[config.mk]
export PLATFORM = ihp-sg13g2
export DESIGN_NAME = next_pc_gen
export DESIGN_NICKNAME = d
export VERILOG_FILES = /design/src/rtl/cpu_pkg.sv /design/src/rtl/ras_stack.sv /design/src/rtl/next_pc_gen.sv
export SDC_FILE = /design/constraint.sdc
export NUM_CORES = 1
export LEC_CHECK = 0
export ABC_AREA = 1
export BUFFER_PORTS_ARGS = -buffer_cell sg13g2_buf_2
export CELL_PAD_IN_SITES_DETAIL_PLACEMENT = 1
export CELL_PAD_IN_SITES_GLOBAL_PLACEMENT = 1
export CORE_AREA = 17 17 107 110
export DETAILED_ROUTE_END_ITERATION = 8
export DIE_AREA = 0 0 124 127
export HOLD_SLACK_MARGIN = 0.15
export PLACE_DENSITY = 0.84
export SYNTH_ARGS = -nofsm -noshare
export SYNTH_HDL_FRONTEND = slang
export SYNTH_SLANG_ARGS = --single-unit
[constraint.sdc]
create_clock -name clk -period 5 [get_ports clk]
set_input_delay 1 -clock clk [delete_from_list [all_inputs] [get_ports clk]]
set_output_delay 1 -clock clk [all_outputs]
set_load 0.005 [all_outputs]
[src/rtl/cpu_pkg.sv]
// Shared constants for the PC / next-address path: widths, RAS depth, FSM encoding.
package cpu_pkg;

    localparam int unsigned AW        = 5;
    localparam int unsigned RAS_DEPTH = 4;
    localparam int unsigned ST_W      = 2;

    localparam logic [ST_W-1:0] ST_BOOT   = 2'd0;
    localparam logic [ST_W-1:0] ST_RUN    = 2'd1;
    localparam logic [ST_W-1:0] ST_HALTED = 2'd2;

    localparam logic [AW-1:0] ADDR_RESET = '0;

endpackage

[src/rtl/ras_stack.sv]
// Circular return-address stack; top entry read combinationally, sticky over/underflow.
module ras_stack #(
    parameter int unsigned AW    = cpu_pkg::AW,
    parameter int unsigned DEPTH = cpu_pkg::RAS_DEPTH
) (
    input  logic          clk,
    input  logic          rst,
    input  logic          push,
    input  logic          pop,
    input  logic          replace,
    input  logic [AW-1:0] wdata,
    output logic [AW-1:0] top,
    output logic          empty,
    output logic          full,
    output logic          ovf,
    output logic          unf
);

    localparam int unsigned PW = $clog2(DEPTH);
    localparam int unsigned CW = PW + 1;

    logic [AW-1:0] mem [DEPTH];
    logic [PW-1:0] ptr_q;
    logic [CW-1:0] count_q;
    logic [PW-1:0] ptr_inc;
    logic          do_push;
    logic          wr_en;
    logic [PW-1:0] wr_idx;

    assign ptr_inc = ptr_q + PW'(1);
    assign empty   = (count_q == '0);
    assign full    = (count_q == CW'(DEPTH));
    assign top     = mem[ptr_q];

    // A replace on an empty stack degenerates into a plain push.
    assign do_push = push || (replace && empty);
    assign wr_en   = do_push || replace;
    assign wr_idx  = do_push ? ptr_inc : ptr_q;

    always_ff @(posedge clk) begin
        if (wr_en) begin
            mem[wr_idx] <= wdata;
        end
    end

    always_ff @(posedge clk) begin
        if (rst) begin
            ptr_q   <= '0;
            count_q <= '0;
            ovf     <= 1'b0;
            unf     <= 1'b0;
        end else if (do_push) begin
            ptr_q <= ptr_inc;
            if (replace) begin
                unf <= 1'b1;
            end
            if (full) begin
                ovf <= 1'b1;
            end else begin
                count_q <= count_q + CW'(1);
            end
        end else if (pop && !replace) begin
            if (empty) begin
                unf <= 1'b1;
            end else begin
                ptr_q   <= ptr_q - PW'(1);
                count_q <= count_q - CW'(1);
            end
        end
    end

endmodule

[src/rtl/next_pc_gen.sv]
// Next-address generator: BOOT/RUN/HALTED FSM plus prioritised next-PC mux over the RAS.
module next_pc_gen #(
    parameter int unsigned AW        = cpu_pkg::AW,
    parameter int unsigned RAS_DEPTH = cpu_pkg::RAS_DEPTH
) (
    input  logic          clk,
    input  logic          rst,
    input  logic [AW-1:0] addr,
    input  logic          stall,
    input  logic          halt,
    input  logic          branch_taken,
    input  logic [AW-1:0] branch_off,
    input  logic          jump,
    input  logic          call,
    input  logic          ret,
    input  logic [AW-1:0] jump_target,
    output logic [AW-1:0] next_addr,
    output logic          ras_empty,
    output logic          ras_full,
    output logic          ras_ovf,
    output logic          ras_unf,
    output logic          halted
);

    import cpu_pkg::*;

    logic [ST_W-1:0] state_q;
    logic [ST_W-1:0] state_d;
    logic [AW-1:0]   addr_inc;
    logic [AW-1:0]   ras_top;
    logic            ras_push;
    logic            ras_pop;
    logic            ras_replace;

    assign addr_inc = addr + AW'(1);
    assign halted   = (state_q == ST_HALTED);

    always_ff @(posedge clk) begin
        if (rst) begin
            state_q <= ST_BOOT;
        end else begin
            state_q <= state_d;
        end
    end

    // Offset addition wraps in AW bits, which is two's-complement sign extension for free.
    always_comb begin
        state_d     = state_q;
        next_addr   = AW'(ADDR_RESET);
        ras_push    = 1'b0;
        ras_pop     = 1'b0;
        ras_replace = 1'b0;
        case (state_q)
            ST_BOOT: begin
                state_d = ST_RUN;
            end
            ST_RUN: begin
                if (stall) begin
                    next_addr = addr;
                end else if (halt) begin
                    next_addr = addr;
                    state_d   = ST_HALTED;
                end else if (call && ret) begin
                    next_addr   = ras_empty ? jump_target : ras_top;
                    ras_replace = 1'b1;
                end else if (ret) begin
                    next_addr = ras_empty ? addr_inc : ras_top;
                    ras_pop   = 1'b1;
                end else if (call) begin
                    next_addr = jump_target;
                    ras_push  = 1'b1;
                end else if (jump) begin
                    next_addr = jump_target;
                end else if (branch_taken) begin
                    next_addr = addr_inc + branch_off;
                end else begin
                    next_addr = addr_inc;
                end
            end
            ST_HALTED: begin
                next_addr = addr;
            end
            default: begin
                state_d = ST_BOOT;
            end
        endcase
    end

    ras_stack #(
        .AW    (AW),
        .DEPTH (RAS_DEPTH)
    ) u_ras (
        .clk     (clk),
        .rst     (rst),
        .push    (ras_push),
        .pop     (ras_pop),
        .replace (ras_replace),
        .wdata   (addr_inc),
        .top     (ras_top),
        .empty   (ras_empty),
        .full    (ras_full),
        .ovf     (ras_ovf),
        .unf     (ras_unf)
    );

endmodule
==> results.ini, run 1 <==
[worst_setup_path]
worstPathArrival_ns = 2.57
path_buf_inv = 3
cp_slowest_stage_delay_ns = 0.33
regToRegSetupSlack_ns = 3.34
rr_worst_depth = 15
cp-start-kind = input pin
rr_startpoint = state_q[0]
critical_path_depth = 17
critical_path_class = input pin to output pin
cp_slowest_cell = xnor2_1
crit_top_cell = nand2_1
crit_fanout = 8
endpoint_kind = output pin
r2r-end = u_ras.mem[2][2]
crit_chain = buf_2, buf_1, xnor2_1, nor2_1, a21oi_2, nor2_2, nor2b_2, nor2b_2, o21ai_1, nand2_1, nand2_1, nand3_1, nand2_1, nand2_1, nand2_1, nand2_1, buf_2
critPathRequiredTime_ns = 4.00
cp_top_family = simple AND/OR/NAND/NOR gates

[final_layout]
fillers = 633
drive_gt1_share_pct = 18.21
syn_to_final_growth_pct = 17.59
antenna_cells = 0
nets = 381
mostFrequentLayoutCells = o21ai_1, inv_1, nand2_1, buf_2
layout_commonest_cell = o21ai_1

[run]
drv_cap = 0

[min_path]
hold_path_depth = 2
hold_path_class = flop to flop
whs_endpoint = u_ras.mem[2][0]
min_from = u_ras.mem[2][0]

[sta]
fanout_violations = 0
slew_headroom_pct = 87.02
rsz0062_at_grt = false
hold_ws_ns = 0.2913
tightest_slew_ns = 0.3256
tns_ns = 0
hold_viol_final = 0
skew_ns = 0.006134
clock.fmax_mhz = 280.0
fin_crit_ns = 3.571
slew_violations = 0
fin_crit_sh_pct = 71.42
finalSetupViolations = 0

[routing]
final_antenna_net_count = 0
first_pass_iters = 4
wl_metal4_um = 168
wl_metal2_um = 4622
drtIter0Drc = 89
wl_metal3_um = 3070
drc = 0
wirelength_um = 7867
vias = 1981
via_per_inst = 5.549
wl_per_cell_um = 22.04

[floorplanning]
die_h_um = 127
num_io_pins = 33
floorplan.core_area_um2 = 8099
die-area_um2 = 15750
nWellTaps = 0
die_w_um = 124
rows = 24
start_util_pct = 45.09

[clock_tree]
cts-resized-gates = 0
cts.sinks = 31
clock_tree.root_cell = buf_4
clkTransAtPathRegs_ns = 0.04
cts_max_level = 3
cts_buffer_depth = 2
cts_made_buffers = 9
cts_tree = built
cts_setup_buffers = 0
cts_hold_buf = 0
insertion_delay_ns = 0.23

[placed_design]
io_buffer_count = 32
routabilityCongestion = 0.4713
dp_hpwl_um = 6421

[status]
outcome = complete, no violations

[logic_synthesis]
syn_area_per_cell_um2 = 13.04
synth_area_um2 = 3652
ys_ff_latch = 31
ys_types = 25
synth_top_cell_area_share_pct = 41.58
yosysTopAreaCell = dfrbpq_1
yosys_warnings = 1
ys_seq_area_share_pct = 41.58
synth.area.top_cells = dfrbpq_1, o21ai_1, nand2_1, a21oi_1, inv_1
netlist_instances = 280

[grt]
grt-ovfl-total = 0
grt_pass1_wl_um = 12640
grt_max_degree = 9
track_usage_pct = 7.260
grt_pass1_vias = 2039
antenna_found_initial = 0

[power_and_ir_drop]
p_leak_nw = 212.1
powerDensity_nw_per_um2 = 142.5
ir_worst_vdd_mv = 0.9630

==> worst max-delay path by stage <==
stage	startpoint	endpoint	slack, ns
4_1_cts	addr[0]	next_addr[4]	1.44
6_report	addr[0]	next_addr[4]	1.43
2_1_floorplan	addr[0]	next_addr[4]	1.99
3_3_place_gp	addr[0]	next_addr[4]	1.53
5_1_grt	addr[0]	next_addr[4]	1.27
3_5_place_dp	addr[0]	next_addr[4]	1.45
==> report_power, final <==
part / internal [mW] / total (mW) / switching [mW]
logic: 0.0382 / 0.0996 / 0.0614
registers: 0.376 / 0.386 / 0.0105
clock network: 0.0662 / 0.126 / 0.0601
==> kinds of logic (layout without fill, tap and decap cells) <==
group           count (synthesis)  after routing  share of synthesized area (%)
simple gates                   96             96                          22.26
other cells                     1             31                         0.1987
compound gates                 93             93                          23.79
buf+inv                        51             98                          8.992
xor+xnor                        8              8                          3.179
flops                          31             31                          41.58
==> sequential cells by signal (all words and copies together) (netlist names), named ones only <==
register,count
u_ras.mem,20
u_ras.count_q,3
state_q,2
u_ras.ptr_q,2
u_ras.ovf,1
u_ras.unf,1
==> worst register-to-register path, delay by kind of cell, from the launching register on <==
family | cells | stage delay (ns)
compound gates | 1 | 0.05
xor+xnor | 1 | 0.12
buf+inv | 6 | 0.50
flops | 1 | 0.20
simple gates | 7 | 0.66
==> synthesized netlist by cell type <==
cell      count
nor3_1        3
dfrbpq_1     31
a21oi_2       1
a21o_1        2
and3_1        1
and2_1        1
buf_16        1
a21oi_1      29
o21ai_1      56
nor2b_2       2
a221oi_1      1
nand2_2       9
tiehi         1
buf_1         2
nand2_1      42
xnor2_1       8
nand2b_1      3
inv_2         4
a22oi_1       4
nor2b_1       3
inv_1        44
nor2_1       14
nand3_1       9
nor2_2        8
nand4_1       1
==> stage by stage <==
step | worst slack (ns) | total power [mW] | util (%) | cell area [um2] | cells
2_1_floorplan | 1.987 | 0.4535 | - | 3870 | 310
3_3_place_gp | 1.528 | 0.4844 | 51.34 | 4159 | 347
3_5_place_dp | 1.452 | 0.4884 | 51.34 | 4159 | 347
4_1_cts | 1.444 | 0.6160 | 53.02 | 4295 | 357
5_1_grt | 1.272 | 0.6407 | 53.02 | 4295 | 357
6_report | 1.429 | 0.6121 | 53.02 | 4295 | 357
==> area by class of cell <==
| class | count | area, um2 | area share [%] |
|---|---|---|---|
| Clock inverter | 1 | 5.443 | 0.1267 |
| Multi-Input combinational cell | 197 | 1798 | 41.87 |
| Timing Repair Buffer | 40 | 348.4 | 8.112 |
| Inverter | 48 | 268.5 | 6.253 |
| Tie cell | 31 | 225.0 | 5.239 |
| Clock buffer | 9 | 130.6 | 3.042 |
| Sequential cell | 31 | 1519 | 35.36 |
==> per-layer routing <==
layer,vias to the layer above,global-route usage [%],part of all wire [%]
Metal4,2,0,2.1
Metal3,35,10.21,39
Metal5,-,0,0.064
Metal2,881,20.36,59
Metal1,1063,-,-
Power figures use the tool's default switching activity.
==> run 2: changes to the inputs <==
--- a/config.mk
+++ b/config.mk
@@ -9,11 +9,11 @@
 export BUFFER_PORTS_ARGS = -buffer_cell sg13g2_buf_2
 export CELL_PAD_IN_SITES_DETAIL_PLACEMENT = 1
 export CELL_PAD_IN_SITES_GLOBAL_PLACEMENT = 1
-export CORE_AREA = 17 17 107 110
+export CORE_AREA = 17 17 110 113
 export DETAILED_ROUTE_END_ITERATION = 8
-export DIE_AREA = 0 0 124 127
+export DIE_AREA = 0 0 127 130
 export HOLD_SLACK_MARGIN = 0.15
-export PLACE_DENSITY = 0.84
+export PLACE_DENSITY = 0.79
 export SYNTH_ARGS = -nofsm -noshare
 export SYNTH_HDL_FRONTEND = slang
 export SYNTH_SLANG_ARGS = --single-unit
==> constraint.sdc (replaced) <==
create_clock -name clk -period 3.7 [get_ports clk]
set_input_delay 0.74 -clock clk [delete_from_list [all_inputs] [get_ports clk]]
set_output_delay 0.74 -clock clk [all_outputs]
set_load 0.005 [all_outputs]
==> run 2 against run 1 <==
Register-to-register slack got worse by 1.3 ns. Cell area unchanged. Clock skew about the same. Clock power increased by 35%. Non-clock buffer count unchanged. First-iteration DRC count increased by 60%. Flip-flop and latch count unchanged. Wire length decreased by 3.2%. Sequential share of layout area unchanged. Total power increased by 35%.
==> results.ini, run 2 (same netlist as run 1, synthesis figures left out) <==
[power_and_ir_drop]
ir_worst_vdd_mv = 1.201  ; +25%
powerDensity_nw_per_um2 = 191.8  ; +35%
total_power_uw = 823.5  ; +35%
p_leak_nw = 231.9  ; +9.3%

[final_layout]
mostFrequentLayoutCells = o21ai_1, inv_1, nand2_1, buf_2
largest_register_ffs = 20  ; unchanged
reg.largest.list = u_ras.mem (20), u_ras.count_q (3)
drive_gt1_share_pct = 18.21  ; unchanged
antenna_cells = 0  ; unchanged
nets = 381  ; unchanged
top_register = u_ras.mem
syn_to_final_growth_pct = 17.59  ; unchanged
final_core_util_pct = 51.10  ; -1.9 points
layout_commonest_cell = o21ai_1

[grt]
grt_pass1_vias = 2068  ; +1.4%
grt_max_degree = 9  ; unchanged
grt_pass1_wl_um = 12510  ; -1.0%
grt-ovfl-total = 0  ; unchanged
antenna_found_initial = 0  ; unchanged
track_usage_pct = 6.772  ; -0.49 points

[placed_design]
routabilityCongestion = 0.4832  ; +2.5%
dp_hpwl_um = 6285  ; -2.1%
io_buffer_count = 32  ; unchanged
pre_cts_ws_ns = 0.6601  ; -0.7917 ns

[clock_tree]
cts_max_level = 3  ; unchanged
clkTransAtPathRegs_ns = 0.04  ; about the same
cts.sinks = 31  ; unchanged
cts_tree = built
cts-resized-gates = 0  ; unchanged
clock_tree.root_cell = buf_4
cts_hold_buf = 0  ; unchanged
cts_made_buffers = 9  ; unchanged
cts_buffer_depth = 2  ; unchanged
cts_setup_buffers = 0  ; unchanged
insertion_delay_ns = 0.23  ; about the same

[floorplanning]
num_io_pins = 33  ; unchanged
die_w_um = 127  ; +2.4%
floorplan.core_area_um2 = 8404  ; +3.8%
die-area_um2 = 16510  ; +4.8%
nWellTaps = 0  ; unchanged
rows = 24  ; unchanged
die_h_um = 130  ; +2.4%
start_util_pct = 43.46  ; -1.6 points

[routing]
wl_metal2_um = 4387  ; -5.1%
first_pass_iters = 4  ; unchanged
wirelength_um = 7612  ; -3.2%
via_per_inst = 5.370  ; -3.2%
wl_metal4_um = 70  ; -58%
wl_per_cell_um = 21.32  ; -3.2%
drtIter0Drc = 142  ; +60%
final_antenna_net_count = 0  ; unchanged
top_layer = Metal4
vias = 1917  ; -3.2%
wl_metal3_um = 3154  ; +2.7%
drc = 0  ; unchanged

[worst_setup_path]
cp_top_family = simple AND/OR/NAND/NOR gates
critical_path_class = input pin to output pin
crit_chain = buf_2, buf_1, xnor2_1, nor2_1, a21oi_2, nor2_2, nor2b_2, nor2b_2, o21ai_1, nand2_1, nand2_1, nand3_1, nand2_1, nand2_1, nand2_1, nand2_1, buf_2
crit_fanout = 8  ; unchanged
r2r-end = u_ras.mem[1][3]
rr_worst_depth = 13  ; -2
worstPathArrival_ns = 2.28  ; -0.29 ns
endpoint_kind = output pin
path_buf_inv = 3  ; unchanged
cp-start-kind = input pin
crit_top_cell = nand2_1
cp_slowest_cell = xnor2_1
cp_slowest_stage_delay_ns = 0.33  ; about the same
regToRegSetupSlack_ns = 2.04  ; -1.30 ns
rr_startpoint = state_q[0]
critPathRequiredTime_ns = 2.96  ; -1.04 ns

[min_path]
hold_path_class = flop to flop
hold_path_depth = 2  ; unchanged
whs_endpoint = u_ras.mem[0][4]
min_from = u_ras.mem[0][4]

[sta]
fin_crit_ns = 3.024
hold_viol_final = 0  ; unchanged
tns_ns = 0  ; unchanged
finalSetupViolations = 0  ; unchanged
setup_ws_ns = 0.6755  ; -0.7534 ns
skew_ns = 0.005649  ; -0.0004852 ns
fin_crit_sh_pct = 81.74
clock.fmax_mhz = 330.6
slew_headroom_pct = 86.58  ; -0.43 points
rsz0062_at_grt = false
fanout_violations = 0  ; unchanged
slew_violations = 0  ; unchanged
tightest_slew_ns = 0.3364  ; +0.01079 ns

[run]
drv_cap = 0  ; unchanged

[status]
outcome = complete, no violations

-- run 2: cell counts in the layout (fill, tap and decap cells not counted) --
Identical to the previous run, type by type.
-- run 2: metal layers --
metal   up-vias  global-route usage [%]
Metal5        -                       0
Metal4        0                       0
Metal3       17                   10.48
Metal2      839                   17.26
Metal1     1061                       -
-- run 2: report_power, final --
group	switching (mW)	internal, mW
clock	0.0804	0.0895
sequential	0.0128	0.507
combinational	0.0814	0.0516
-- run 2: worst max path at each step --
stage,startpoint,end,depth (start not counted)
6_report,addr[0],next_addr[4],17
5_1_grt,addr[0],next_addr[4],17
4_1_cts,addr[0],next_addr[4],17
3_5_place_dp,addr[0],next_addr[4],17
3_3_place_gp,addr[0],next_addr[4],17
2_1_floorplan,addr[0],next_addr[4],15
-- run 2: metrics by stage --
step,hold slack [ns],area (um2),std cells
CTS,0.2957,4295,357
global placement,0.2798,4159,347
floorplan,0.2657,3870,310
finish,0.2929,4295,357
detailed placement,0.2831,4159,347
global route,0.3140,4295,357
-- run 2: worst reg2reg max path, stage delays in order (launching register included) --
cell	delay, ns
dfrbpq_1	0.20
inv_2	0.04
nor2_2	0.10
inv_2	0.06
nor2_2	0.13
inv_2	0.07
nor2_2	0.07
inv_1	0.06
nor2_2	0.12
xnor2_1	0.14
nor2_1	0.14
nand2_2	0.14
buf_1	0.15
o21ai_1	0.11
-- run 2: final cells by class --
cell class                 count  area, um2
timing repair buffer          40      348.4
fill                         650       4110
multi-input combinational    197       1798
clock buffer                   9      130.6
inverter                      48      268.5
sequential                    31       1519
clock inverter                 1      5.443
tie                           31      225.0
==> run 3: changes to the inputs <==
--- a/config.mk
+++ b/config.mk
@@ -9,11 +9,11 @@
 export BUFFER_PORTS_ARGS = -buffer_cell sg13g2_buf_2
 export CELL_PAD_IN_SITES_DETAIL_PLACEMENT = 1
 export CELL_PAD_IN_SITES_GLOBAL_PLACEMENT = 1
-export CORE_AREA = 17 17 110 113
+export CORE_AREA = 17 17 114 117
 export DETAILED_ROUTE_END_ITERATION = 8
-export DIE_AREA = 0 0 127 130
+export DIE_AREA = 0 0 131 134
 export HOLD_SLACK_MARGIN = 0.15
-export PLACE_DENSITY = 0.79
+export PLACE_DENSITY = 0.77
 export SYNTH_ARGS = -nofsm -noshare
 export SYNTH_HDL_FRONTEND = slang
 export SYNTH_SLANG_ARGS = --single-unit
==> constraint.sdc (replaced) <==
create_clock -name clk -period 2.5 [get_ports clk]
set_input_delay 0.5 -clock clk [delete_from_list [all_inputs] [get_ports clk]]
set_output_delay 0.5 -clock clk [all_outputs]
set_load 0.005 [all_outputs]
==> run 3 against run 2 <==
Clock-buffer cell count is the same. Setup slack lost 0.53 ns. Combinational power grew 53%. Register-to-register slack lost 1.2 ns. Sequential share of layout area shrank 0.30 points. First-iteration DRC count shrank 34%. Wire length grew 5.1%. Non-clock buffer count grew 5. Total power grew 49%. Largest cell class unchanged. Largest power group unchanged.
==> results.ini, run 3 (same netlist as run 1, synthesis figures left out) <==
[final_layout]
fillers = 712  ; +9.5%
mostFrequentLayoutCells = o21ai_1, inv_1, nand2_1, buf_2
largest_register_ffs = 20  ; unchanged
layout_commonest_cell = o21ai_1
syn_to_final_growth_pct = 18.58
drive_gt1_share_pct = 17.96  ; -0.25 points
antenna_cells = 0  ; unchanged
nets = 386  ; +1.3%
top_register = u_ras.mem
reg.largest.list = u_ras.mem (20), u_ras.count_q (3)
final_core_util_pct = 47.50  ; -3.6 points
postLayoutCellArea_um2 = 4331  ; +0.84%

[grt]
grt_max_degree = 9  ; unchanged
grt_pass1_wl_um = 12890  ; +3.1%
grt-ovfl-total = 0  ; unchanged
antenna_found_initial = 0  ; unchanged
track_usage_pct = 6.583  ; -0.19 points
grt_pass1_vias = 2095  ; +1.3%

[routing]
wl_per_cell_um = 22.09  ; +3.6%
first_pass_iters = 4  ; unchanged
via_per_inst = 5.528  ; +2.9%
drtIter0Drc = 94  ; -34%
wirelength_um = 7998  ; +5.1%
drc = 0  ; unchanged
vias = 2001  ; +4.4%
final_antenna_net_count = 0  ; unchanged

[placed_design]
dp_hpwl_um = 6633  ; +5.5%
io_buffer_count = 32  ; unchanged
dpl_cell_area_um2 = 4180  ; +0.52%
routabilityCongestion = 0.4553  ; -5.8%

[clock_tree]
cts_max_level = 3  ; unchanged
clock_tree.root_cell = buf_4
cts_tree = built
cts_hold_buf = 0  ; unchanged
insertion_delay_ns = 0.22  ; about the same
clkTransAtPathRegs_ns = 0.04  ; about the same
cts_buffer_depth = 2  ; unchanged
cts_made_buffers = 9  ; unchanged
cts.sinks = 31  ; unchanged

[run]
drv_cap = 0  ; unchanged

[sta]
clock.fmax_mhz = 424.5
fin_crit_sh_pct = 94.23
tns_ns = 0  ; unchanged
fanout_violations = 0  ; unchanged
tightest_slew_ns = 0.2617  ; -0.07465 ns
skew_ns = 0.006955  ; +0.001306 ns
slew_violations = 0  ; unchanged
fin_crit_ns = 2.356
finalSetupViolations = 0  ; unchanged
slew_headroom_pct = 89.56  ; +3.0 points
hold_viol_final = 0  ; unchanged
rsz0062_at_grt = false

[worst_setup_path]
worstPathArrival_ns = 1.86  ; -0.42 ns
critical_path_class = input pin to output pin
critPathRequiredTime_ns = 2.00  ; -0.96 ns
cp-start-kind = input pin
endpoint_kind = output pin
crit_fanout = 6  ; -2

[floorplanning]
die_h_um = 134  ; +3.1%
die_w_um = 131  ; +3.1%
nWellTaps = 0  ; unchanged
num_io_pins = 33  ; unchanged
start_util_pct = 40.06  ; -3.4 points
rows = 25  ; +4.2%
die-area_um2 = 17550  ; +6.3%
floorplan.core_area_um2 = 9117  ; +8.5%

[min_path]
hold_path_class = flop to flop

[power_and_ir_drop]
internal-power_uw = 961.3  ; +48%
seqPwrFrac_pct = 62.8  ; -0.4 points
pwr-share-clk_pct = 20.5  ; -0.2 points
powerDensity_nw_per_um2 = 283.7  ; +48%
ir_worst_vdd_mv = 2.974  ; +150%
p_sw_share_pct = 21.74  ; +0.52 points
power.share.combinational_pct = 16.6  ; +0.4 points
p_leak_nw = 273.6  ; +18%
switchingPower_uw = 267.1  ; +53%

[status]
outcome = complete, no violations

[run 3: critical path: stages]
cell,delay [ns]
buf_2,0.08
nand3_1,0.16
buf_1,0.11
nand2_2,0.08
nand2b_1,0.09
nand2_2,0.04
nor2_2,0.05
nor2b_2,0.07
nor2b_2,0.05
inv_1,0.04
nand2_1,0.05
o21ai_1,0.14
nand2_1,0.08
a21oi_1,0.09
o21ai_1,0.07
o21ai_1,0.05
buf_2,0.10
[run 3: timing repair]
item / CTS / global route
setup buffers: 0 / 2
setup endpoints to repair: 0 / 1
gates resized for setup: 0 / 0
hold endpoints to repair: 0 / 0
[run 3: final cells by class]
type                            count  area, um2  area share (%)
Sequential cell                    31       1519           35.06
Timing Repair Buffer               45      384.7           8.881
Multi-Input combinational cell    197       1798           41.52
Clock buffer                        9      130.6           3.016
Clock inverter                      1      5.443          0.1257
Inverter                           48      268.5           6.200
Tie cell                           31      225.0           5.195
[run 3: final timing paths]
check | to | cells past startpoint | start | slack [ns]
max | next_addr[3] | 17 | addr[0] | 0.14
min | u_ras.mem[1][2] | 2 | u_ras.mem[1][2] | 0.30
max reg2reg | u_ras.mem[2][4] | 13 | state_q[0] | 0.82
min reg2reg | u_ras.mem[1][2] | 2 | u_ras.mem[1][2] | 0.30
[run 3: through the flow]
stage,cells,setup slack (ns),hold WS [ns],total power [mW]
floorplan,310,0.4875,0.2657,0.9069
global placement,350,0.2638,0.2759,0.9724
detailed placement,350,0.1635,0.2863,0.9833
CTS,360,0.1623,0.2958,1.236
global route,362,0.02427,0.3156,1.289
finish,362,0.1443,0.2982,1.229
[run 3: per-layer routing]
metal	GRT usage [%]	vias up	wire (um)
Metal4	0	0	48
Metal2	17.55	918	4653
Metal3	9.870	14	3296
Metal1	-	1069	-
Metal5	0	-	0
[run 3: power groups by stage]
stage,logic [mW],registers (mW),clock network (mW)
3_3_place_gp,0.194,0.778,0
4_1_cts,0.205,0.772,0.259
3_5_place_dp,0.204,0.780,0
6_report,0.204,0.772,0.252
5_1_grt,0.231,0.776,0.282
2_1_floorplan,0.134,0.773,0
